==> config.mk <==
export PLATFORM = asap7
export DESIGN_NAME = shift_ctrl
export DESIGN_NICKNAME = d
export VERILOG_FILES = /design/src/rtl/shift_ctrl.sv
export SDC_FILE = /design/constraint.sdc
export NUM_CORES = 1
export LEC_CHECK = 0
export CAP_MARGIN = 20
export CORE_MARGIN = 1.2
export CORE_UTILIZATION = 26
export CORNER = BC
export DETAILED_ROUTE_END_ITERATION = 12
export DONT_BUFFER_PORTS = 1
export HOLD_SLACK_MARGIN = 3.0
export PLACE_DENSITY_LB_ADDON = 0.2
export SYNTH_ARGS = -nofsm -noshare
export SYNTH_HDL_FRONTEND = slang
export SYNTH_SLANG_ARGS = --single-unit
==> constraint.sdc <==
# times in ps, capacitances in fF
create_clock -name mclk -period 200 [get_ports mclk]
set_input_delay 20 -clock mclk [delete_from_list [all_inputs] [get_ports mclk]]
set_output_delay 20 -clock mclk [all_outputs]
set_load 5 [all_outputs]
==> src/rtl/shift_ctrl.sv <==
// Button-driven sequencer: synchronises/debounces three buttons and steers a shared right-rotator.
// Optional auto-repeat of held shift buttons is built when SHIFT_CTRL_AUTO_REPEAT_EN is defined.
module shift_ctrl #(
  parameter int WIDTH           = 8,
  parameter int AMT_BITS        = 3,
  parameter int DEBOUNCE_CYCLES = 1000000,
  parameter int REPEAT_CYCLES   = 25000000
) (
  input  logic                mclk,
  input  logic                reset,
  input  logic [2:0]          btn,
  input  logic [WIDTH-1:0]    sw,
  output logic [WIDTH-1:0]    rot_num,
  output logic [AMT_BITS-1:0] rot_amt,
  input  logic [WIDTH-1:0]    rot_result,
  output logic [WIDTH-1:0]    shift_reg,
  output logic [7:0]          op_count,
  output logic                busy,
  output logic                step
);

  localparam int DB_W = (DEBOUNCE_CYCLES > 2) ? $clog2(DEBOUNCE_CYCLES) : 1;

  typedef enum logic [1:0] {IDLE, EXEC, WAIT_REL} state_t;
  typedef enum logic [1:0] {CMD_NONE, CMD_LOAD, CMD_LEFT, CMD_RIGHT} cmd_t;

  logic [2:0]      sync1, sync2, deb, press;
  logic [DB_W-1:0] db_cnt [3];
  state_t          state_q, state_d;
  cmd_t            cmd_q, cmd_d, arb_cmd;
  logic            repeat_fire;

  // press is registered on the same edge deb rises, so it lines up with the new level
  always_ff @(posedge mclk) begin
    if (reset) begin
      sync1 <= '0;
      sync2 <= '0;
      deb   <= '0;
      press <= '0;
      for (int i = 0; i < 3; i++) db_cnt[i] <= '0;
    end else begin
      sync1 <= btn;
      sync2 <= sync1;
      press <= '0;
      for (int i = 0; i < 3; i++) begin
        if (sync2[i] == deb[i]) begin
          db_cnt[i] <= '0;
        end else if (db_cnt[i] == DB_W'(DEBOUNCE_CYCLES - 1)) begin
          deb[i]    <= sync2[i];
          press[i]  <= sync2[i];
          db_cnt[i] <= '0;
        end else begin
          db_cnt[i] <= db_cnt[i] + DB_W'(1);
        end
      end
    end
  end

  always_comb begin
    arb_cmd = CMD_NONE;
    if (press[2])      arb_cmd = CMD_LOAD;
    else if (press[1]) arb_cmd = CMD_LEFT;
    else if (press[0]) arb_cmd = CMD_RIGHT;
  end

`ifdef SHIFT_CTRL_AUTO_REPEAT_EN
  localparam int RP_W = (REPEAT_CYCLES > 2) ? $clog2(REPEAT_CYCLES) : 1;
  logic [RP_W-1:0] rep_cnt;
  logic            rep_held;

  assign rep_held    = ((cmd_q == CMD_LEFT) && deb[1]) || ((cmd_q == CMD_RIGHT) && deb[0]);
  assign repeat_fire = (state_q == WAIT_REL) && rep_held && (rep_cnt == RP_W'(REPEAT_CYCLES - 1));

  // Counter sits at zero outside WAIT_REL, so each WAIT_REL entry starts a fresh hold interval
  always_ff @(posedge mclk) begin
    if (reset || (state_q != WAIT_REL) || !rep_held || repeat_fire) rep_cnt <= '0;
    else                                                             rep_cnt <= rep_cnt + RP_W'(1);
  end
`else
  assign repeat_fire = 1'b0;
`endif

  always_comb begin
    state_d = state_q;
    cmd_d   = cmd_q;
    step    = 1'b0;
    case (state_q)
      IDLE: begin
        if (|press) begin
          cmd_d   = arb_cmd;
          state_d = EXEC;
        end
      end
      EXEC: begin
        step    = 1'b1;
        state_d = WAIT_REL;
      end
      WAIT_REL: begin
        if (deb == 3'b000) begin
          cmd_d   = CMD_NONE;
          state_d = IDLE;
        end else if (repeat_fire) begin
          state_d = EXEC;
        end
      end
      default: begin
        cmd_d   = CMD_NONE;
        state_d = IDLE;
      end
    endcase
  end

  always_ff @(posedge mclk) begin
    if (reset) begin
      state_q   <= IDLE;
      cmd_q     <= CMD_NONE;
      shift_reg <= '0;
      op_count  <= '0;
    end else begin
      state_q <= state_d;
      cmd_q   <= cmd_d;
      if (step) begin
        shift_reg <= (cmd_q == CMD_LOAD) ? sw : rot_result;
        op_count  <= op_count + 8'd1;
      end
    end
  end

  // Left-by-2 reuses the right rotator as a rotate by WIDTH-2
  always_comb begin
    rot_amt = '0;
    case (cmd_q)
      CMD_RIGHT: rot_amt = AMT_BITS'(1);
      CMD_LEFT:  rot_amt = AMT_BITS'(WIDTH - 2);
      default:   rot_amt = '0;
    endcase
  end

  assign rot_num = shift_reg;
  assign busy    = (state_q != IDLE);

endmodule
==> results.py, run 1 <==
metrics = {
    "clock_network": {
        "clk_path_buf_depth": 2,
        "cts-root-buf": "BUFx4",
        "insertion_delay_ps": 50,
        "path_clk_slew_ps": 23,
        "cts_made_buffers": 9,
        "cts_max_level": 3,
        "cts.sinks": 92,
        "cts_tree": "done",
    },
    "placed_design": {
        "place_congestion": 0.524,
        "dp_hpwl_um": 775,
        "numPortBuffers": 0,
    },
    "synthesis": {
        "syn-num-nets": 468,
        "syn_area_per_cell_sq_um": 0.134,
        "syn-instance-count": 447,
        "ys.flop_type": "DFFHQNx1",
        "synth_warnings": 1,
        "synth_area_sq_um": 60.1,
        "synthArstFlopShare": 0,
        "synth-seq-cells": 92,
        "synth_cell_type_count": 33,
        "yosysSeqAreaShare": 0.446,
    },
    "cells_and_area": {
        "seq_area_sq_um": 26.8,
        "n_antenna_cell": 0,
        "drive_gt1_frac": 0.399,
        "multi_input_area_sq_um": 29.8,
        "num-fill-cells": 1034,
        "syn_to_final_growth_pct": 22.3,
        "nets": 558,
    },
    "run_status": {
        "status": "finished, violations left",
        "violations": "negative setup slack",
    },
    "critical_path": {
        "critPathBufInv": 1,
        "cp.arrival_ps": 245,
        "cp-startpoint": "db_cnt[2][4]$_SDFF_PN0_",
        "path_cells": "OR5x2 > OR4x2 > BUFx3 > OR3x4 > NAND2x1 > AND3x1",
        "cp_max_fo": 5,
        "critPathTopFamily": "simple AND/OR/NAND/NOR gates",
        "reg2reg_depth": 6,
        "critical_path_class": "flip-flop to flip-flop",
        "worstReg2RegEnd": "db_cnt[2][14]$_SDFF_PN0_",
        "max_stage_delay_ps": 41,
        "start_kind": "flip-flop",
        "cpMaxStageDelayCell": "OR5x2",
        "r2r-start": "db_cnt[2][4]$_SDFF_PN0_",
        "path_depth": 6,
        "ff2ff_setup_slack_ps": -3,
        "endpoint": "db_cnt[2][14]$_SDFF_PN0_",
        "critPathRequiredTime_ps": 242,
        "crit_path_end_kind": "flip-flop",
    },
    "timing": {
        "hold_ws_ps": 4.64,
        "max_freq_ghz": 4.93,
        "hold_viol": 0,
        "tightest_slew_ps": 78.9,
        "min_period_ps": 203,
        "finalClockSkew_ps": 3.47,
        "finalMaxSlewViolations": 0,
        "setup_ws_ps": -2.98,
        "rsz0062_at_grt": "yes",
        "finalCritPeriodShare": 1.01,
        "slew_headroom": 0.753,
        "finalSetupViolCount": 3,
        "fin_setup_tns_ps": -6.04,
    },
    "floorplanning": {
        "start_util": 0.268,
        "io_pins": 50,
        "rows": 55,
        "fp.coreArea_sq_um": 225,
        "die_y_um": 17.6,
        "dieArea_sq_um": 310,
        "die_x_um": 17.6,
    },
    "route": {
        "drt_iter0_markers": 91,
        "route.detailed.drc": 0,
        "wire_per_inst_um": 1.62,
        "dr.pass1.iters": 2,
        "ant_nets": 0,
        "drt-total-wl_mm": 1.05,
        "vias": 3947,
        "viasPerCell": 6.05,
    },
    "power_and_ir_drop": {
        "total_leakage_power_nw": 53.1,
        "p_switching_uw": 284,
        "p_clk_frac": 0.472,
        "ir_drop_mv": 4.83,
        "p_per_area_nw_per_um2": 18800,
        "p_sw_frac": 0.206,
        "p_int_mw": 1.09,
        "combPwrFrac": 0.027,
        "power.total_mw": 1.38,
        "seq_power_share": 0.502,
    },
    "global_routing": {
        "overflow": 0,
        "grt_usage": 0.0425,
        "grt_pass1_wl_mm": 1.74,
        "grt_pass1_vias": 3798,
        "grt_max_degree": 24,
    },
    "job": {
        "drv_cap": 0,
    },
    "min_path": {
        "hold_class": "input pin to flip-flop",
        "min_from": "btn[1]",
    },
}
==> power groups by stage <==
stage / registers [mW] / clock network [mW] / logic, mW
6_report: 0.692 / 0.650 / 0.0366
5_1_grt: 0.692 / 0.680 / 0.0386
4_1_cts: 0.692 / 0.660 / 0.0366
3_5_place_dp: 0.720 / 0 / 0.0217
3_3_place_gp: 0.720 / 0 / 0.0218
2_1_floorplan: 0.721 / 0 / 0.0199
==> cell usage after synthesis, types with 14 or more instances <==
library cell  count  area (sq um)
XOR2x2           14          2.25
OAI21x1          16          1.87
NOR2x1           14          1.22
NAND2x1          37          3.24
AND3x1           53          4.64
OR3x1            21          1.84
OR4x1            17          1.74
INVx1            41          1.79
BUFx2            20          1.46
AO21x1           19          1.66
AND2x2           24          2.10
DFFHQNx1         92          26.8
==> worst min-delay path: stages <==
cell    delay [ps]
BUFx2           11
BUFx2           13
AND2x2          13
BUFx2           12
==> state kept, by name, indices dropped and copies added (netlist names) <==
register / count
state_q: 2
db_cnt: 60
rot_num: 8
sync1: 3
op_count: 8
cmd_q: 2
deb: 3
sync2: 3
press: 3
==> placed cells by master (no fill, tap or decap), types with 19 or more instances in the layout <==
cell / instances
AND2x2: 20
AND3x1: 53
AO21x1: 19
BUFx2: 31
BUFx3: 68
DFFHQNx1: 92
INVx1: 41
NAND2x1: 36
OR3x1: 21
==> per-layer routing <==
layer,routed length (um),global-route usage
M2,486,0.102
M3,464,0.0771
M4,70,0.0126
M5,33,0.0177
M6,0,0
M7,0,0
==> repair_timing <==
| item | CTS | global route |
|---|---|---|
| resized for setup | 2 | 2 |
| setup buffers | 1 | 11 |
| setup endpoints to repair | 11 | 34 |
| hold endpoints to repair | 42 | 1 |
| pin swaps | 0 | 8 |
| hold buffers | 30 | 1 |
==> cell families (layout without fill, tap and decap cells) <==
family / count (synthesis) / count (layout) / share of synthesized area
AOI/OAI and AO/OA: 52 / 52 / 0.0920
and+or+nand+nor: 216 / 216 / 0.340
DFF: 92 / 92 / 0.446
xor gates and xnor gates: 21 / 21 / 0.0565
buffers and inverters: 66 / 161 / 0.0653
==> cell type report <==
type,instances,area share
multi-input combinational,289,0.405
inverter,41,0.0244
timing repair buffer,104,0.122
tap,110,0.0437
clock inverter,3,0.00377
clock buffer,13,0.0363
sequential,92,0.365
==> metrics by stage <==
stage	worst slack [ps]	std cells	utilization	cell area [sq um]
floorplan	-21.9	447	-	60.4
finish	-2.98	652	0.327	73.5
global route	-7.36	652	0.327	73.5
global placement	-2.65	593	0.299	67.0
CTS	-3.73	640	0.322	72.3
detailed placement	-5.24	593	0.299	67.0
==> how the worst min path moves through the flow <==
stage                               end  slack, ps  depth (start not counted)
finish              sync1[1]$_SDFF_PP0_          5                          4
global placement    sync2[1]$_SDFF_PP0_         18                          1
CTS                 sync1[1]$_SDFF_PP0_          3                          4
floorplan           sync1[0]$_SDFF_PP0_         22                          1
global route        sync1[1]$_SDFF_PP0_          3                          4
detailed placement  sync2[1]$_SDFF_PP0_         18                          1
No activity file was read; power rests on OpenSTA's default activity.
==> inputs of run 2 (changes only) <==
CORE_UTILIZATION = 45   (was 26)
==> results.py, run 2 (synthesis results as in run 1) <==
metrics = {
    "run_status": {
        "status": "finished, violations left",
        "violations": "negative setup slack",
    },
    "route": {
        "drt-total-wl_um": 942,
        "ant_nets": 0,
        "wl_m3_um": 432,
        "route.detailed.drc": 0,
        "drt_iter0_markers": 95,
        "dr.pass1.iters": 2,
        "wire_per_inst_um": 1.53,
        "viasPerCell": 6.40,
        "wirelength_m2_um": 421,
        "vias": 3939,
        "route.m4.wl_um": 62,
    },
    "critical_path": {
        "critical_path_class": "flip-flop to flip-flop",
        "path_cells": "OR5x2 > OR4x2 > OR4x1 > XOR2x2 > AND2x4",
        "critPathRequiredTime_ps": 241,
        "reg2reg_depth": 5,
        "cpMaxStageDelayCell": "OR5x2",
        "start_kind": "flip-flop",
        "crit_path_end_kind": "flip-flop",
        "cp.arrival_ps": 242,
        "max_stage_delay_ps": 41,
        "cp_max_fo": 5,
    },
    "floorplanning": {
        "die_x_um": 14.0,
        "dieArea_sq_um": 195,
        "die_y_um": 14.0,
        "io_pins": 50,
        "rows": 42,
        "start_util": 0.461,
        "fp.coreArea_sq_um": 130,
    },
    "placed_design": {
        "place_area_sq_um": 66.2,
        "numPortBuffers": 0,
        "dp_hpwl_um": 682,
        "dp_cells": 566,
        "place_congestion": 0.535,
    },
    "clock_network": {
        "clk_path_buf_depth": 2,
        "insertion_delay_ps": 49,
        "cts_made_buffers": 9,
        "cts_max_level": 3,
        "cts.sinks": 92,
        "cts-root-buf": "BUFx4",
        "cts_tree": "done",
        "path_clk_slew_ps": 21,
    },
    "global_routing": {
        "grt_pass1_vias": 3762,
        "overflow": 0,
        "grt_pass1_wl_mm": 1.62,
        "grt_max_degree": 24,
        "grt_usage": 0.0622,
    },
    "power_and_ir_drop": {
        "p_clk_frac": 0.378,
        "total_leakage_power_nw": 50.3,
        "ir_drop_mv": 4.93,
        "p_per_area_nw_per_um2": 16600,
        "p_int_uw": 906,
        "combPwrFrac": 0.031,
        "p_sw_frac": 0.226,
        "p_switching_uw": 265,
        "seq_power_share": 0.591,
    },
    "min_path": {
        "min_path_cells": 4,
        "hold_class": "input pin to flip-flop",
    },
    "cells_and_area": {
        "layout_commonest_cell": "DFFHQNx1",
        "final_cell_area_sq_um": 70.7,
        "drive_gt1_frac": 0.386,
        "syn_to_final_growth_pct": 17.7,
        "num-fill-cells": 671,
        "largest_reg_flops": 60,
        "n_antenna_cell": 0,
        "nets": 547,
        "final_cells": 615,
        "regMostFlops": "db_cnt",
        "final_cell_mix": "DFFHQNx1 (92), BUFx3 (58), AND3x1 (53), INVx1 (40), NAND2x1 (36)",
    },
    "timing": {
        "slew_headroom": 0.755,
        "max_freq_ghz": 4.97,
        "finalClockSkew_ps": 3.51,
        "hold_viol": 0,
        "finalCritPeriodShare": 1.01,
        "min_period_ps": 201,
        "setup_ws_ps": -1.04,
        "rsz0062_at_grt": "yes",
        "tightest_slew_ps": 78.3,
        "finalMaxSlewViolations": 0,
        "finalSetupViolCount": 1,
        "fin_setup_tns_ps": -1.04,
    },
    "job": {
        "drv_cap": 0,
    },
}
-- run 2: cell types whose count changed in the layout (fill, tap and decap cells not counted), sizes merged --
| cell | change |
|---|---|
| INV | +1 |
| BUF | -12 |
-- run 2: power by group through the flow --
stage | clock network, mW | registers, mW | logic [mW]
finish | 0.443 | 0.692 | 0.0367
global route | 0.469 | 0.692 | 0.0388
CTS | 0.450 | 0.692 | 0.0363
detailed placement | 0 | 0.720 | 0.0220
global placement | 0 | 0.720 | 0.0220
floorplan | 0 | 0.721 | 0.0199
-- run 2: final cells by class --
class | instances | area [sq um] | area share
timing repair buffer | 93 | 8.06 | 0.114
clock inverter | 4 | 0.365 | 0.00515
multi-input combinational | 289 | 29.7 | 0.421
inverter | 41 | 1.81 | 0.0256
sequential | 92 | 26.8 | 0.379
tap | 84 | 2.45 | 0.0346
clock buffer | 12 | 1.46 | 0.0206
-- run 2: routing by layer --
layer | global-route usage | share of wire | vias to the layer above
M7 | 0 | 0 | -
M1 | - | - | 1670
M4 | 0.0187 | 0.066 | 30
M3 | 0.117 | 0.46 | 151
M6 | 0 | 0 | 0
M5 | 0.0234 | 0.028 | 0
M2 | 0.146 | 0.45 | 2088
-- run 2: critical path: cells and delay by family, from the launching register on --
family | cells | cell delay [ps]
xor+xnor | 1 | 28
flops | 1 | 40
simple gates | 4 | 125
-- run 2: worst paths after layout --
kind                           start                        to  slack [ps]
max          db_cnt[2][0]$_SDFF_PN0_  db_cnt[2][17]$_SDFF_PN0_          -1
min                           btn[1]       sync1[1]$_SDFF_PP0_           5
max reg2reg  db_cnt[2][0]$_SDFF_PN0_  db_cnt[2][17]$_SDFF_PN0_          -1
min reg2reg      sync1[1]$_SDFF_PP0_       sync2[1]$_SDFF_PP0_          32
-- run 2: timing repair --
item | CTS | global route
cloned | 0 | 1
endpoints found under the hold margin | 39 | 0
hold buffers | 29 | 0
endpoints found under the setup margin | 11 | 31
pin swaps | 5 | 7
resized for setup | 0 | 5
setup buffers | 0 | 3
-- run 2: per-stage QoR --
stage	power (mW)	util	setup WS [ps]	hold slack, ps
after floorplan	0.741	-	-21.9	22.2
after global placement	0.742	0.508	-8.96	17.6
after detailed placement	0.742	0.508	-9.53	17.7
after CTS	1.18	0.538	-0.580	3.29
after global routing	1.20	0.542	-5.17	3.03
final	1.17	0.542	-1.04	4.76
==> inputs of run 3 (changes only) <==
CORE_UTILIZATION = 57   (was 45)
==> results.py, run 3 (synthesis results as in run 1) <==
metrics = {
    "floorplanning": {
        "rows": 37,
        "die_x_um": 12.7,
        "dieArea_sq_um": 160,
        "start_util": 0.589,
        "fp.coreArea_sq_um": 102,
        "io_pins": 50,
        "die_y_um": 12.7,
    },
    "timing": {
        "finalMaxSlewViolations": 0,
        "tightest_slew_ps": 71.9,
        "hold_ws_ps": 6.32,
        "hold_viol": 0,
        "finalClockSkew_ps": 3.74,
        "setup_ws_ps": -6.38,
        "max_freq_ghz": 4.85,
        "finalCritPeriodShare": 1.03,
        "slew_headroom": 0.775,
        "min_period_ps": 206,
        "rsz0062_at_grt": "yes",
        "finalSetupViolCount": 10,
    },
    "critical_path": {
        "cp-startpoint": "db_cnt[2][0]$_SDFF_PN0_",
        "crit_path_end_kind": "flip-flop",
        "critPathTopFamily": "simple AND/OR/NAND/NOR gates",
        "path_cells": "OR5x2 > OR4x2 > OR4x1 > XOR2x2 > AND2x4",
        "r2r-start": "db_cnt[2][0]$_SDFF_PN0_",
        "cp.arrival_ps": 247,
        "cpMaxStageDelayCell": "DFFHQNx1",
        "cp_max_fo": 5,
        "critPathBufInv": 0,
        "critical_path_class": "flip-flop to flip-flop",
        "max_stage_delay_ps": 42,
        "critPathRequiredTime_ps": 240,
        "start_kind": "flip-flop",
    },
    "route": {
        "vias": 4019,
        "ant_nets": 0,
        "dr.pass1.iters": 4,
        "route.detailed.drc": 0,
        "drt-total-wl_um": 942,
        "viasPerCell": 6.56,
        "wire_per_inst_um": 1.54,
        "drt_iter0_markers": 71,
    },
    "global_routing": {
        "grt_use_m2": 0.175,
        "busiest_layer": "M2",
        "grt_util_m4": 0.0173,
        "overflow": 0,
        "grt_max_degree": 23,
        "grt_util_m3": 0.138,
        "grt_pass1_wl_mm": 1.60,
        "grt_usage": 0.0725,
        "grt_pass1_vias": 3701,
    },
    "job": {
        "drv_cap": 0,
    },
    "clock_network": {
        "path_clk_slew_ps": 29,
        "cts_tree": "done",
        "cts-root-buf": "BUFx2",
        "cts_max_level": 3,
        "cts.sinks": 92,
        "insertion_delay_ps": 48,
        "cts_made_buffers": 9,
        "clk_path_buf_depth": 2,
    },
    "run_status": {
        "status": "finished, violations left",
        "violations": "negative setup slack",
    },
    "cells_and_area": {
        "n_antenna_cell": 0,
        "num-fill-cells": 502,
        "utilization": 0.695,
        "largest_reg_flops": 60,
        "nets": 557,
        "drive_gt1_frac": 0.397,
        "syn_to_final_growth_pct": 18.0,
        "final_cell_mix": "DFFHQNx1 (92), BUFx3 (65), AND3x1 (53), BUFx2 (43), INVx1 (41)",
        "regMostFlops": "db_cnt",
        "final_cells": 613,
        "layout_commonest_cell": "DFFHQNx1",
    },
    "placed_design": {
        "place_congestion": 0.549,
        "dp_hpwl_um": 665,
        "dp_cells": 558,
        "numPortBuffers": 0,
    },
    "power_and_ir_drop": {
        "p_per_area_nw_per_um2": 15500,
        "total_leakage_power_nw": 51.4,
        "ir_drop_mv": 6.68,
    },
    "min_path": {
        "min_from": "btn[2]",
        "hold_class": "input pin to flip-flop",
    },
}
run 3: cell count changes in the layout (fill, tap and decap cells not counted), sizes merged:
cell / before / now
BUF: 105 / 116
INV: 45 / 42
run 3: area by class of cell:
type / instances / area (sq um) / area share
inverter: 41 / 1.79 / 0.0253
clock inverter: 1 / 0.0729 / 0.00103
sequential: 92 / 26.8 / 0.378
multi-input combinational: 289 / 29.8 / 0.420
tap: 74 / 2.16 / 0.0304
timing repair buffer: 103 / 8.97 / 0.126
clock buffer: 13 / 1.31 / 0.0185
run 3: where the power goes:
group / internal, mW / total [mW] / switching [mW]
Sequential: 0.691 / 0.693 / 0.00161
Combinational: 0.0218 / 0.0384 / 0.0166
Clock: 0.148 / 0.369 / 0.220
run 3: what timing repair did:
item,in CTS,in global routing
pin swaps,5,14
gates resized for setup,1,8
endpoints found under the setup margin,16,40
hold buffers,29,2
hold endpoints to repair,46,2
setup buffers,3,7
run 3: final timing paths:
kind,slack [ps],end,depth (start not counted)
worst max register to register,-6,db_cnt[2][17]$_SDFF_PN0_,5
worst min register to register,32,sync2[2]$_SDFF_PP0_,1
worst max-delay path,-6,db_cnt[2][17]$_SDFF_PN0_,5
worst min-delay path,6,sync1[2]$_SDFF_PP0_,4
run 3: per-layer routing:
layer	vias to the layer above	wire length [um]
M5	0	22
M2	2118	412
M1	1686	-
M3	187	445
M4	28	63
M7	-	0
M6	0	0
run 3: stage by stage:
| stage | cell area (sq um) | setup slack [ps] | total power [mW] | TNS (ps) |
|---|---|---|---|---|
| 2_1_floorplan | 60.4 | -21.9 | 0.741 | -140 |
| 3_3_place_gp | 66.1 | -7.94 | 0.742 | -40.9 |
| 3_5_place_dp | 66.1 | -10.4 | 0.742 | -65.2 |
| 4_1_cts | 69.9 | -3.47 | 1.10 | -7.20 |
| 5_1_grt | 70.9 | -9.96 | 1.13 | -89.7 |
| 6_report | 70.9 | -6.38 | 1.10 | -16.7 |
run 3: worst register-to-register path, stage delays in order (launching register included):
cell      delay (ps)
DFFHQNx1          42
OR5x2             41
OR4x2             37
OR4x1             37
XOR2x2            28
AND2x4            13
